===== src/rtl/trivium_pkg.sv =====
// Shared Trivium constants, FSM encoding and the pure state-load / round functions.
package trivium_pkg;

  localparam int STATE_W       = 288;
  localparam int KEY_W         = 80;
  localparam int IV_W          = 80;
  localparam int WARMUP_ROUNDS = 1152;
  localparam int CNT_W         = 11;

  localparam logic [CNT_W-1:0] LAST_ROUND = CNT_W'(WARMUP_ROUNDS - 1);

  typedef enum logic [1:0] {
    IDLE = 2'd0,
    INIT = 2'd1,
    RUN  = 2'd2
  } fsm_e;

  typedef struct packed {
    logic [STATE_W-1:0] state;
    logic               z;
  } round_t;

  // Vector bit k holds Trivium cell s[k+1].
  function automatic logic [STATE_W-1:0] trivium_load(
    input logic [KEY_W-1:0] key,
    input logic [IV_W-1:0]  iv
  );
    return {3'b111, 112'b0, iv, 13'b0, key};
  endfunction

  function automatic round_t trivium_round(input logic [STATE_W-1:0] s);
    round_t r;
    logic   t1;
    logic   t2;
    logic   t3;
    t1  = s[65]  ^ s[92];
    t2  = s[161] ^ s[176];
    t3  = s[242] ^ s[287];
    r.z = t1 ^ t2 ^ t3;
    t1  = t1 ^ (s[90]  & s[91])  ^ s[170];
    t2  = t2 ^ (s[174] & s[175]) ^ s[263];
    t3  = t3 ^ (s[285] & s[286]) ^ s[68];
    // Three shift registers s1..s93, s94..s177, s178..s288, each fed at its head.
    r.state = {s[286:177], t2, s[175:93], t1, s[91:0], t3};
    return r;
  endfunction

endpackage


===== src/rtl/trivium_core.sv =====
// Trivium 288-bit state register with load/advance controls; z is the output bit of the current state.
module trivium_core
  import trivium_pkg::*;
(
  input  logic             clk,
  input  logic             rst_i,
  input  logic             load_i,
  input  logic             step_i,
  input  logic [KEY_W-1:0] key_i,
  input  logic [IV_W-1:0]  iv_i,
  output logic             z_o
);

  logic [STATE_W-1:0] state_q;
  logic [STATE_W-1:0] state_d;
  round_t             rnd;

  always_comb begin
    rnd     = trivium_round(state_q);
    state_d = state_q;
    if (load_i) begin
      state_d = trivium_load(key_i, iv_i);
    end else if (step_i) begin
      state_d = rnd.state;
    end
  end

  always_ff @(posedge clk or posedge rst_i) begin
    if (rst_i) begin
      state_q <= '0;
    end else begin
      state_q <= state_d;
    end
  end

  assign z_o = rnd.z;

endmodule


===== src/rtl/tt_um_trivium.sv =====
// TinyTapeout wrapper around trivium_core: start/rekey FSM, warm-up counter and port mapping.
// Define TRIVIUM_STATUS_EN to drive valid/busy onto uo_out[2:1].
module tt_um_trivium
  import trivium_pkg::*;
(
  input  logic             clk,
  input  logic             rst_n,
  input  logic             ena,
  input  logic [7:0]       ui_in,
  input  logic [7:0]       uio_in,
  input  logic [KEY_W-1:0] key,
  input  logic [IV_W-1:0]  iv,
  output logic [7:0]       uo_out,
  output logic [7:0]       uio_out,
  output logic [7:0]       uio_oe,
  output logic             keystream_bit
);

  fsm_e             state_q;
  logic [CNT_W-1:0] cnt_q;
  logic             valid_q;
  logic             busy_q;
  logic             start;
  logic             load;
  logic             step;
  logic             z;
  logic [1:0]       status;
  logic             unused_inputs;

  // The reset port is active-high despite its name.
  assign start = ui_in[0];
  assign load  = ena & start;
  assign step  = ena & ~start & (state_q != IDLE);

  trivium_core u_core (
    .clk    (clk),
    .rst_i  (rst_n),
    .load_i (load),
    .step_i (step),
    .key_i  (key),
    .iv_i   (iv),
    .z_o    (z)
  );

  always_ff @(posedge clk or posedge rst_n) begin
    if (rst_n) begin
      state_q <= IDLE;
      cnt_q   <= '0;
      valid_q <= 1'b0;
      busy_q  <= 1'b0;
    end else if (ena) begin
      if (start) begin
        state_q <= INIT;
        cnt_q   <= '0;
        valid_q <= 1'b0;
        busy_q  <= 1'b1;
      end else begin
        case (state_q)
          INIT: begin
            cnt_q <= cnt_q + 1'b1;
            if (cnt_q == LAST_ROUND) begin
              state_q <= RUN;
              valid_q <= 1'b1;
              busy_q  <= 1'b0;
            end
          end
          default: begin
          end
        endcase
      end
    end
  end

  assign keystream_bit = (state_q == RUN) & z;

`ifdef TRIVIUM_STATUS_EN
  assign status        = {busy_q, valid_q};
  assign unused_inputs = ^{uio_in, ui_in[7:1]};
`else
  assign status        = 2'b00;
  assign unused_inputs = ^{uio_in, ui_in[7:1], valid_q, busy_q};
`endif

  assign uo_out  = {5'b00000, status, keystream_bit};
  assign uio_out = 8'h00;
  assign uio_oe  = 8'h00;

endmodule


===== config.mk =====
export PLATFORM = asap7
export DESIGN_NAME = tt_um_trivium
export DESIGN_NICKNAME = d
export VERILOG_FILES = /design/src/rtl/trivium_pkg.sv /design/src/rtl/trivium_core.sv /design/src/rtl/tt_um_trivium.sv
export SDC_FILE = /design/constraint.sdc
export NUM_CORES = 1
export LEC_CHECK = 0
export ABC_AREA = 1
export CORE_AREA = 1 1 22.1 22.3
export CORNER = WC
export CTS_CLUSTER_SIZE = 14
export DETAILED_ROUTE_END_ITERATION = 16
export DIE_AREA = 0 0 23.1 23.3
export DONT_BUFFER_PORTS = 1
export PLACE_DENSITY = 0.77
export SYNTH_ARGS = -nofsm -noshare
export SYNTH_HDL_FRONTEND = slang
export SYNTH_SLANG_ARGS = --single-unit

===== constraint.sdc =====
# times in ps, capacitances in fF
create_clock -name clk -period 1720 [get_ports clk]
set_clock_uncertainty 20 [all_clocks]
set_input_delay 344 -clock clk [delete_from_list [all_inputs] [get_ports clk]]
set_output_delay 344 -clock clk [all_outputs]
set_load 1 [all_outputs]

[Yosys cells after proc, flatten, opt, wreduce, memory -nomap -nowiden]
Cells that the tools add are included.
Operators by class
  reductions and logical operators: 6
  bitwise gates (word level): 19
  add/subtract/negate cells: 1
  multiplexer cells: 7
  equal/unequal tests: 3
Operators with widths (number)
  2-to-1 mux 288 bit: 2
  2-to-1 mux 11 bit: 2
  adder 11 x 1 -> 11 bit (second input constant): 1
  equality test 11 bit (second input constant): 1
  bitwise XOR 1 bit: 11
  nonzero test 2 bit: 4
  bitwise AND 1 bit: 7
  2-to-1 mux 2 bit: 3
  AND reduction 3 bit: 1
  equality test 2 x 1 -> 1 bit (second input constant): 1
  equality test 2 bit (second input constant): 1
  AND reduction 2 bit: 1
  inverter 1 bit: 1
Word-level totals
  output and inout bits: 25
  register bits: 301
  logic and storage cells: 39
  input port bits: 179

[Longest topological paths before layout]
Gate-level depths: netlist (run 1).
  word-level depth: 5
  gate-level depth with buffers: 8
  depth with buffers taken out: 7

[Cells and area by module]
From an unflattened synthesis (run 1), not the netlist that was laid out.
Second synthesis, totals
  cell total of the unflattened synthesis: 1246
  area total of the unflattened synthesis: 199.250 µm²
By module, submodules not included
  trivium_core: instances 1, cells an instance 1136, area an instance 186.114 µm², seq. area each 109.175 µm²
  tt_um_trivium: instances 1, cells an instance 110, area an instance 13.137 µm², seq. area each 4.928 µm²

[Least setup slack after synthesis (run 1)]
Ideal clock, no wire load.
  kind: reg2out
  from: register u_core.state_q[287]
  to: output port uo_out[0]
  arrival: 308.6 ps
  cell stages (with the launch flop): 6
  path buffers: 1
  data required time: 1356.0 ps
  setup slack: 1047.4 ps
  cells stage by stage: DFFASRHQNx1 -> XOR2x2 -> XOR2x2 -> XNOR2x2 -> AND3x1 -> BUFx2
Between the ends
  word-level cells in the longest chain between the ends: 3
RTL lines
  start, declared: line trivium_core.sv:14  | logic [STATE_W-1:0] state_q;
  start signal, assigned: line trivium_core.sv:32  | state_q <= state_d;
  bitwise XOR 1 bit: line trivium_pkg.sv:38  | t3 = s[242] ^ s[287];
  bitwise XOR 1 bit: line trivium_pkg.sv:39  | r.z = t1 ^ t2 ^ t3;
  bitwise AND 1 bit: line tt_um_trivium.sv:74  | assign keystream_bit = (state_q == RUN) & z;
  end, declared: line tt_um_trivium.sv:13  | output logic [7:0] uo_out,
Every way passes these cells.

[Worst setup path in the final report (run 1)]
  from: input port ui_in[0]
  to: register u_core.state_q[177]
Between the ends
  word-level cells in the longest chain between the ends: 4
  elaborated cells on any way between the ends: 6
  classes of those cells: 1 x mux; 4 x bitwise; 1 x reduce/logical
RTL lines
  start, declared: line tt_um_trivium.sv:9  | input logic [7:0] ui_in,
  inverter 1 bit: line tt_um_trivium.sv:33  | assign step = ena & ~start & (state_q != IDLE);
  bitwise AND 1 bit (2 in a row): line tt_um_trivium.sv:33
  nonzero test 2 bit (no source line)
Parallel ways exist; a longest one is shown, timed or not.
A chain may end at the register's enable or synchronous reset.

==> results.json, run 1 <==
{
  "yosysTopAreaCellShare_pct": 54.1,
  "nFillCells": 1907,
  "nets": 1685,
  "violations": "slew limit",
  "fin_crit_ps": 838,
  "dr_wl_m3_mm": 1.67,
  "yosysMostFrequentCell": "DFFASRHQNx1",
  "cts_tree": "built",
  "io_pins": 204,
  "io_buffers": 0,
  "wl_mm": 3.51,
  "avgSynthCellArea_sq_um": 0.151,
  "async_reset_ff_share_pct": 100,
  "clockBufferDepth": 3,
  "hp-class": "reg2reg",
  "grtUsageTotal_pct": 7.63,
  "cts.htree.levels": 2,
  "cts_hold_buf": 0,
  "cts.clk_slew.worst_paths_ps": 21,
  "vias": 13000,
  "synth_cell_types": 30,
  "power_density_nw_per_um2": 1450,
  "vias_per_cell": 7.70,
  "grt_pass1_vias": 11400,
  "ant_nets": 0,
  "period_share_pct": 48.7,
  "synth_ff_type": "DFFASRHQNx1",
  "start_util_pct": 47.5,
  "max_slew_margin_pct": -7.99,
  "seq_area_frac_synth_pct": 54.1,
  "wl_m2_mm": 1.12,
  "maxCapViolations": 0,
  "timing_worst_slew_pin_value_ps": 346,
  "final-setup-viol-count": 0,
  "gp_congestion": 0.571,
  "wire_per_inst_um": 2.08,
  "drive_above_1_share_pct": 10.7,
  "cts_buffers": 35,
  "critPathKind": "in2reg",
  "synthTopCellsByCount": "DFFASRHQNx1, INVx1, BUFx2",
  "rows": 78,
  "fin_tns_setup_ps": 0,
  "synthesis.area_sq_um": 211,
  "synth.area.top_cells": "DFFASRHQNx1, BUFx2, AO32x1",
  "synth.largest_area_cell": "DFFASRHQNx1",
  "holdWs_ps": 68.4,
  "insertion_delay_ps": 140,
  "grt_first_pass_wirelength_mm": 5.61,
  "finalHoldViolCount": 0,
  "power.total_uw": 316,
  "cp-start-kind": "input port",
  "globalRoute.totalOverflow": 0,
  "yosys_warnings": 1,
  "required_ps": 1801,
  "cts_setup_buffers": 0,
  "cts_resized": 0,
  "die_x_um": 23.1,
  "grt_max_degree": 163,
  "endpoint_kind": "flop",
  "num_antenna_cells": 0,
  "wl_m4_um": 519,
  "rsz0062_at_grt": "false",
  "synth_cells": 1399,
  "peakVddDrop_mv": 0.806,
  "cp_max_fo": 162,
  "clock.fmax_ghz": 1.19,
  "power_leakage_nw": 1670,
  "dp_hpwl_mm": 2.22,
  "area_growth_pct": 3.60,
  "dieHeight_um": 23.3,
  "dieArea_sq_um": 538,
  "drtPass1Iterations": 5,
  "cts_root_buf": "BUFx4",
  "drv_slew": 35,
  "coreArea_sq_um": 444,
  "drcViolationCount": 0,
  "drtIter0Drc": 741,
  "status": "complete, but fails checks",
  "clock-sinks": 301,
  "arrival_ps": 918,
  "synth.ff_latch_count": 301
}
-- cell type report --
cell class | count | area, sq um | area share [%]
clock buffers | 56 | 8.53 | 3.90
clock inverters | 5 | 0.379 | 0.174
inverters | 301 | 13.3 | 6.09
multi-input cells | 534 | 62.4 | 28.6
flip-flops and latches | 301 | 114 | 52.2
well taps | 156 | 4.55 | 2.08
tie cells | 324 | 14.2 | 6.49
repair buffers | 9 | 0.933 | 0.427
-- routing by layer --
metal	global-route usage (%)	share of wire, %	vias to the layer above
M4	1.98	15	173
M3	14.7	48	1190
M1	-	-	4594
M2	18.5	32	7021
M6	0	0	2
M7	0	0.057	-
M5	2.64	5.6	2
-- cell families after synthesis --
family | Yosys count | share of synthesized area (%)
other cells | 2 | 0.0415
compound gates | 314 | 20.0
simple gates | 210 | 8.86
xor+xnor | 10 | 0.761
buf+inv | 562 | 16.2
flops | 301 | 54.1
-- worst max-delay path, cell delays in order --
cell	delay (ps)
AND2x4	96
NOR2x2	20
BUFx5	93
BUFx2	168
AO22x2	79
-- sequential cells by signal (all words and copies together) (netlist names) --
signal / flops
cnt_q: 11
u_core.state_q: 288
state_q: 2
-- final timing paths --
check	startpoint	to	slack, ps	cells after the start
setup / recovery	ui_in[0]	u_core.state_q[177]	882	5
hold / removal	cnt_q[3]	cnt_q[3]	68	1
setup reg to reg	state_q[0]	u_core.state_q[29]	1059	5
min in group asynchronous	rst_n	u_core.state_q[24]	203	1
hold reg to reg	cnt_q[3]	cnt_q[3]	68	1
max in group asynchronous	rst_n	u_core.state_q[252]	1073	3
-- cells in the final DEF, fill, tap and decap left out, drive strengths merged, types with 2 or more instances in the layout --
cell         n
OAI21       15
AOI22        4
AO21         6
AOI21        5
AND3       163
DFFASRHQN  301
XNOR2        2
INV        306
NOR2        20
AO221      158
AO32       124
TIELO       23
XOR2         8
TIEHI      301
AND2         6
BUF         65
NAND2       18
-- metrics by stage --
step                      instances  utilization [%]  setup WS (ps)  area (sq um)
final                          1686             49.2            882           218
after global routing           1686             49.2            894           218
after CTS                      1686             49.2            906           218
after detailed placement       1625             47.2            805           210
after global placement         1625             47.2            806           210
after floorplan                1721                -            636           225
-- power breakdown --
| part | internal (mW) | total, mW | switching (mW) |
|---|---|---|---|
| Clock | 0.0735 | 0.127 | 0.0536 |
| Sequential | 0.130 | 0.136 | 0.00498 |
| Combinational | 0.0204 | 0.0531 | 0.0317 |
(Power assumes the default switching activity.)
==> run 2: changes to the inputs <==
- ABC_AREA: 1 -> 0
- CORE_AREA: 1 1 22.1 22.3 -> 1 1 20.8 21
- DIE_AREA: 0 0 23.1 23.3 -> 0 0 21.8 22
- clock period: 1720 -> 737 ps (I/O delays scaled with it)
==> run 2 against run 1 <==
The run now ends clean. First-iteration DRC count shrank 35%. Critical path depth shrank 1. Utilization grew 6.2 points. Die area shrank 11%. Power grew 120%. Combinational power grew 130%. Synthesized area shrank 12%. Flip-flop and latch count is the same. Non-clock buffer count grew 169. Sequential power grew 130%.
==> results.json, run 2 <==
{
  "wl_m4_um": 448,
  "period_share_pct": 83.9,
  "max_slew_margin_pct": 19.0,
  "endpoint_kind": "output pin",
  "yosys_warnings": 1,
  "ant_nets": 0,
  "cts.htree.levels": 2,
  "critPathKind": "reg2out",
  "cts_tree": "built",
  "synthTopCellsByCount": "DFFASRHQNx1, INVx1, AO222x2",
  "fin_crit_ps": 618,
  "gp_congestion": 0.556,
  "cp-start-kind": "flop",
  "crit_chain": "XNOR2x2, XNOR2x2, XNOR2x2, NOR3x1",
  "rows": 73,
  "wl_mm": 3.36,
  "switchingPower_uw": 201,
  "power_density_nw_per_um2": 3250,
  "required_ps": 570,
  "internal_power_uw": 500,
  "crit_top_cell": "XNOR2x2",
  "cts_buffers": 37,
  "cp_max_fo": 3,
  "dieArea_sq_um": 480,
  "drtIter0Drc": 485,
  "synthesis.area_sq_um": 186,
  "timing_worst_slew_pin_value_ps": 259,
  "wire_per_inst_um": 2.20,
  "worst_path_largest_cell_delay_ps": 106,
  "nets": 1546,
  "synth.ff_latch_count": 301,
  "drv_slew": 0,
  "maxCapViolations": 0,
  "seq_area_frac_synth_pct": 61.5,
  "grt_first_pass_wirelength_mm": 5.31,
  "yosysTopAreaCellShare_pct": 61.5,
  "pwr-share-seq_pct": 44.1,
  "synth_cell_types": 32,
  "coreArea_sq_um": 390,
  "drive_above_1_share_pct": 31.1,
  "avgSynthCellArea_sq_um": 0.199,
  "hp-class": "in2reg",
  "final-setup-viol-count": 0,
  "p_sw_share_pct": 28.6,
  "grtUsageTotal_pct": 8.16,
  "clock.fmax_ghz": 1.62,
  "insertion_delay_ps": 137,
  "arrival_ps": 451,
  "io_buffers": 0,
  "slowest_stage": "DFFASRHQNx1",
  "globalRoute.totalOverflow": 0,
  "dr_wl_m3_mm": 1.63,
  "synth_cells": 933,
  "cts.clk_slew.worst_paths_ps": 23,
  "largest-register": "u_core.state_q",
  "clock-sinks": 301,
  "clockBufferDepth": 3,
  "die_x_um": 21.8,
  "synth.area.top_cells": "DFFASRHQNx1, AO222x2, OAI22x1",
  "cts_root_buf": "BUFx4",
  "mostFrequentLayoutCells": "DFFASRHQNx1, TIEHIx1, BUFx2",
  "async_reset_ff_share_pct": 100,
  "largest_register_ffs": 288,
  "num_antenna_cells": 0,
  "drtPass1Iterations": 4,
  "peakVddDrop_mv": 1.15,
  "dp_hpwl_mm": 2.08,
  "holdWs_ps": 23.7,
  "power_leakage_nw": 1700,
  "drcViolationCount": 0,
  "grt_pass1_vias": 10400,
  "dieHeight_um": 22,
  "status": "complete, no violations",
  "io_pins": 204,
  "wl_m2_mm": 1.10,
  "power.total_uw": 702,
  "clock_power_share_pct": 38.6,
  "yosysMostFrequentCell": "DFFASRHQNx1",
  "vias": 11800,
  "area_growth_pct": 16.4,
  "vias_per_cell": 7.71,
  "synth.largest_area_cell": "DFFASRHQNx1",
  "crit_family": "XOR/XNOR gates",
  "rsz0062_at_grt": "false",
  "synth_ff_type": "DFFASRHQNx1",
  "fin_tns_setup_ps": 0,
  "cp_num_buf_inv": 0,
  "biggestRegsByFlops": "u_core.state_q: 288 flops, cnt_q: 11 flops, state_q: 2 flops",
  "grt_max_degree": 110,
  "p_comb_share_pct": 17.3,
  "cts_setup_buffers": 0,
  "finalHoldViolCount": 0,
  "start_util_pct": 47.7
}
[run 2: final cells by class]
cell class	instances	area (sq um)
clock buffers	54	7.58
fillers	1580	174
tie cells	324	14.2
inverters	173	7.73
clock inverters	1	0.117
repair buffers	178	13.5
well taps	146	4.26
flip-flops and latches	301	114
multi-input cells	352	54.5
[run 2: path summary, 6_finish.rpt]
path	slack, ps	endpoint	startpoint	cells past startpoint
setup / recovery	119	uo_out[0]	u_core.state_q[242]	4
hold / removal	24	cnt_q[0]	ena	3
setup reg to reg	240	u_core.state_q[259]	state_q[1]	4
hold reg to reg	60	u_core.state_q[246]	u_core.state_q[245]	1
max in group asynchronous	448	u_core.state_q[109]	rst_n	3
min in group asynchronous	34	u_core.state_q[22]	rst_n	2
[run 2: power by group through the flow]
| stage | Clock (mW) | Combinational [mW] | Sequential [mW] |
|---|---|---|---|
| final | 0.271 | 0.121 | 0.310 |
| after global routing | 0.287 | 0.128 | 0.311 |
| after CTS | 0.274 | 0.115 | 0.310 |
| after detailed placement | 0 | 0.107 | 0.315 |
| after global placement | 0 | 0.105 | 0.315 |
| after floorplan | 0 | 0.104 | 0.314 |
[run 2: per-stage QoR]
step	instance area, sq um	util (%)	worst slack [ps]	cells
2_1_floorplan	200	-	98.1	1255
6_report	216	55.4	119	1529
4_1_cts	212	54.4	108	1474
5_1_grt	216	55.4	93.9	1529
3_3_place_gp	197	50.5	235	1313
3_5_place_dp	197	50.5	232	1313
[run 2: cells by family (layout without fill, tap and decap cells)]
family | after synthesis | after routing | synth area share [%]
flip-flops | 301 | 301 | 61.5
AO/OA/AOI/OAI | 302 | 302 | 25.9
AND/OR/NAND/NOR | 33 | 33 | 1.93
other | 2 | 324 | 0.0471
XOR/XNOR | 17 | 17 | 1.48
buffers and inverters | 278 | 406 | 9.13
[run 2: what timing repair did]
item | in CTS | in global routing
hold buffers | 106 | 55
endpoints found under the hold margin | 210 | 55
gates resized for setup | 0 | 0
[run 2: routing by layer]
metal  vias up  share of wire (%)  global-route usage (%)
M2        6606                 33                    19.2
M6           2                  0                       0
M7           -                  0                       0
M4         179                 13                    3.08
M5           4                5.4                    2.89
M3         993                 49                    15.4
M1        4008                  -                       -
[run 2: worst register-to-register path, stage delays in order (launching register included)]
cell	delay, ps
DFFASRHQNx1	125
NAND2x2	41
OA21x2	92
BUFx5	131
OAI22x1	69
==> run 3: changes to the inputs <==
- PLACE_DENSITY: 0.77 -> 0.75
- clock period: 737 -> 610 ps (I/O delays scaled with it)
==> run 3 against run 2 <==
Critical path depth unchanged. Clock-buffer cell count rose by 5. Sequential share of layout area is 3.1 points lower. Utilization grew 3.5 points. Critical endpoint unchanged.
==> results.json, run 3 (synthesis gave the netlist of run 2 again) <==
{
  "hold_depth": 2,
  "cts_root_buf": "BUFx4",
  "vias": 12900,
  "min_to": "state_q[1]",
  "cp_max_fo": 2,
  "nets": 1714,
  "grt_max_degree": 86,
  "ff_latch_area_sq_um": 114,
  "coreArea_sq_um": 390,
  "power_density_nw_per_um2": 3980,
  "clock.fmax_ghz": 1.71,
  "dp_cells": 1318,
  "dieArea_sq_um": 480,
  "area_growth_pct": 23.7,
  "wl_mm": 3.76,
  "finalHoldViolCount": 0,
  "status": "complete, no violations",
  "vias_per_cell": 7.56,
  "mostFrequentLayoutCells": "BUFx2, DFFASRHQNx1, TIEHIx1",
  "critPathKind": "reg2out",
  "period_share_pct": 95.8,
  "cp-start-kind": "flop",
  "fin_crit_ps": 585,
  "arrival_ps": 443,
  "cts_buffers": 36,
  "timing_worst_slew_pin_value_ps": 255,
  "ant_nets": 0,
  "drcViolationCount": 0,
  "final_common_cell": "BUFx2",
  "gp_congestion": 0.569,
  "wire_per_inst_um": 2.20,
  "cts.htree.levels": 2,
  "io_pins": 204,
  "maxCapViolations": 0,
  "grtUsageTotal_pct": 8.98,
  "drive_above_1_share_pct": 38.8,
  "cts_tree": "built",
  "nFillCells": 1555,
  "clock-sinks": 301,
  "globalRoute.totalOverflow": 0,
  "reg2reg_depth": 5,
  "num_antenna_cells": 0,
  "drtIter0Drc": 523,
  "grt_pass1_vias": 11600,
  "drtPass1Iterations": 4,
  "final-setup-viol-count": 0,
  "rows": 73,
  "required_ps": 468,
  "p_comb_share_pct": 19.8,
  "io_buffers": 0,
  "biggestRegsByFlops": "u_core.state_q: 288 flops, cnt_q: 11 flops, state_q: 2 flops",
  "drv_slew": 0,
  "final_cells": 1704,
  "fin_tns_setup_ps": 0,
  "pwr-share-seq_pct": 41.0,
  "endpoint_kind": "output pin",
  "clock_power_share_pct": 39.2,
  "insertion_delay_ps": 140,
  "dieHeight_um": 22,
  "clockBufferDepth": 3,
  "start_util_pct": 47.7,
  "die_x_um": 21.8,
  "largest-register": "u_core.state_q",
  "rsz0062_at_grt": "false",
  "switchingPower_uw": 259,
  "peakVddDrop_mv": 1.66,
  "internal_power_uw": 652,
  "hp-class": "in2reg",
  "dp_hpwl_mm": 2.10,
  "worstHoldStart": "ena",
  "p_sw_share_pct": 28.4,
  "largest_register_ffs": 288,
  "r2r_end": "u_core.state_q[24]",
  "cts_resized": 0,
  "grt_first_pass_wirelength_mm": 5.83,
  "r2r_slack_ps": 79,
  "r2r_start": "state_q[1]",
  "max_slew_margin_pct": 20.2,
  "multi_input_area_sq_um": 54.5,
  "cts.clk_slew.worst_paths_ps": 23,
  "power_leakage_nw": 1920
}
## run 3: cell count changes in the layout (fill, tap and decap cells not counted), sizes merged
cell	change
BUF	+174
INV	+1
## run 3: worst max path at each step
stage	startpoint	endpoint	slack [ps]	cells past startpoint
3_3_place_gp	state_q[1]	u_core.state_q[33]	152	4
3_5_place_dp	state_q[1]	u_core.state_q[33]	150	4
5_1_grt	u_core.state_q[287]	keystream_bit	2	4
2_1_floorplan	rst_n	cnt_q[0]	120	1
4_1_cts	u_core.state_q[242]	uo_out[0]	2	4
6_report	u_core.state_q[287]	uo_out[0]	25	4
## run 3: worst max-delay path, cell delays in order, from the launching register on
cell and delay [ps]:
DFFASRHQNx1 97, XNOR2x2 67, XNOR2x2 46, XNOR2x2 56, NOR3x1 36
## run 3: cell type report
cell class,instances,area share [%]
Clock buffer,59,3.73
Clock inverter,2,0.0635
Inverter,173,3.38
Multi-Input combinational cell,352,23.7
Sequential cell,301,49.7
Tap cell,146,1.85
Tie cell,324,6.17
Timing Repair Buffer,347,11.4
## run 3: timing repair
item / CTS / global route
setup buffers: 0 / 1
hold buffers: 277 / 47
endpoints found under the hold margin: 247 / 38
endpoints found under the setup margin: 0 / 2
## run 3: power groups by stage
stage | Combinational (mW) | Sequential [mW] | Clock (mW)
6_report | 0.181 | 0.375 | 0.358
5_1_grt | 0.189 | 0.376 | 0.376
4_1_cts | 0.169 | 0.374 | 0.359
3_5_place_dp | 0.129 | 0.381 | 0
3_3_place_gp | 0.128 | 0.380 | 0
2_1_floorplan | 0.126 | 0.379 | 0
## run 3: layer usage
| layer | global-route usage [%] | up-vias | share of wire [%] | wire, um |
|---|---|---|---|---|
| M7 | 0.0823 | - | 0.11 | 4 |
| M6 | 0.0129 | 4 | 0 | 0 |
| M5 | 2.42 | 6 | 4.8 | 182 |
| M4 | 3.48 | 200 | 13 | 485 |
| M3 | 17.9 | 1107 | 50 | 1880 |
| M2 | 20.4 | 7211 | 32 | 1200 |
| M1 | - | 4352 | - | - |
## run 3: stage by stage
stage / utilization [%] / cell area, sq um / worst slack (ps) / hold WS, ps / power, mW
after global routing: 58.9 / 230 / 2.40 / 6.69 / 0.942
after floorplan: - / 200 / 120 / 59.8 / 0.505
final: 58.9 / 230 / 25.4 / 12.8 / 0.913
after global placement: 50.6 / 197 / 152 / 64.6 / 0.508
after detailed placement: 50.6 / 197 / 150 / 65.6 / 0.510
after CTS: 58.0 / 226 / 1.54 / -25.8 / 0.902
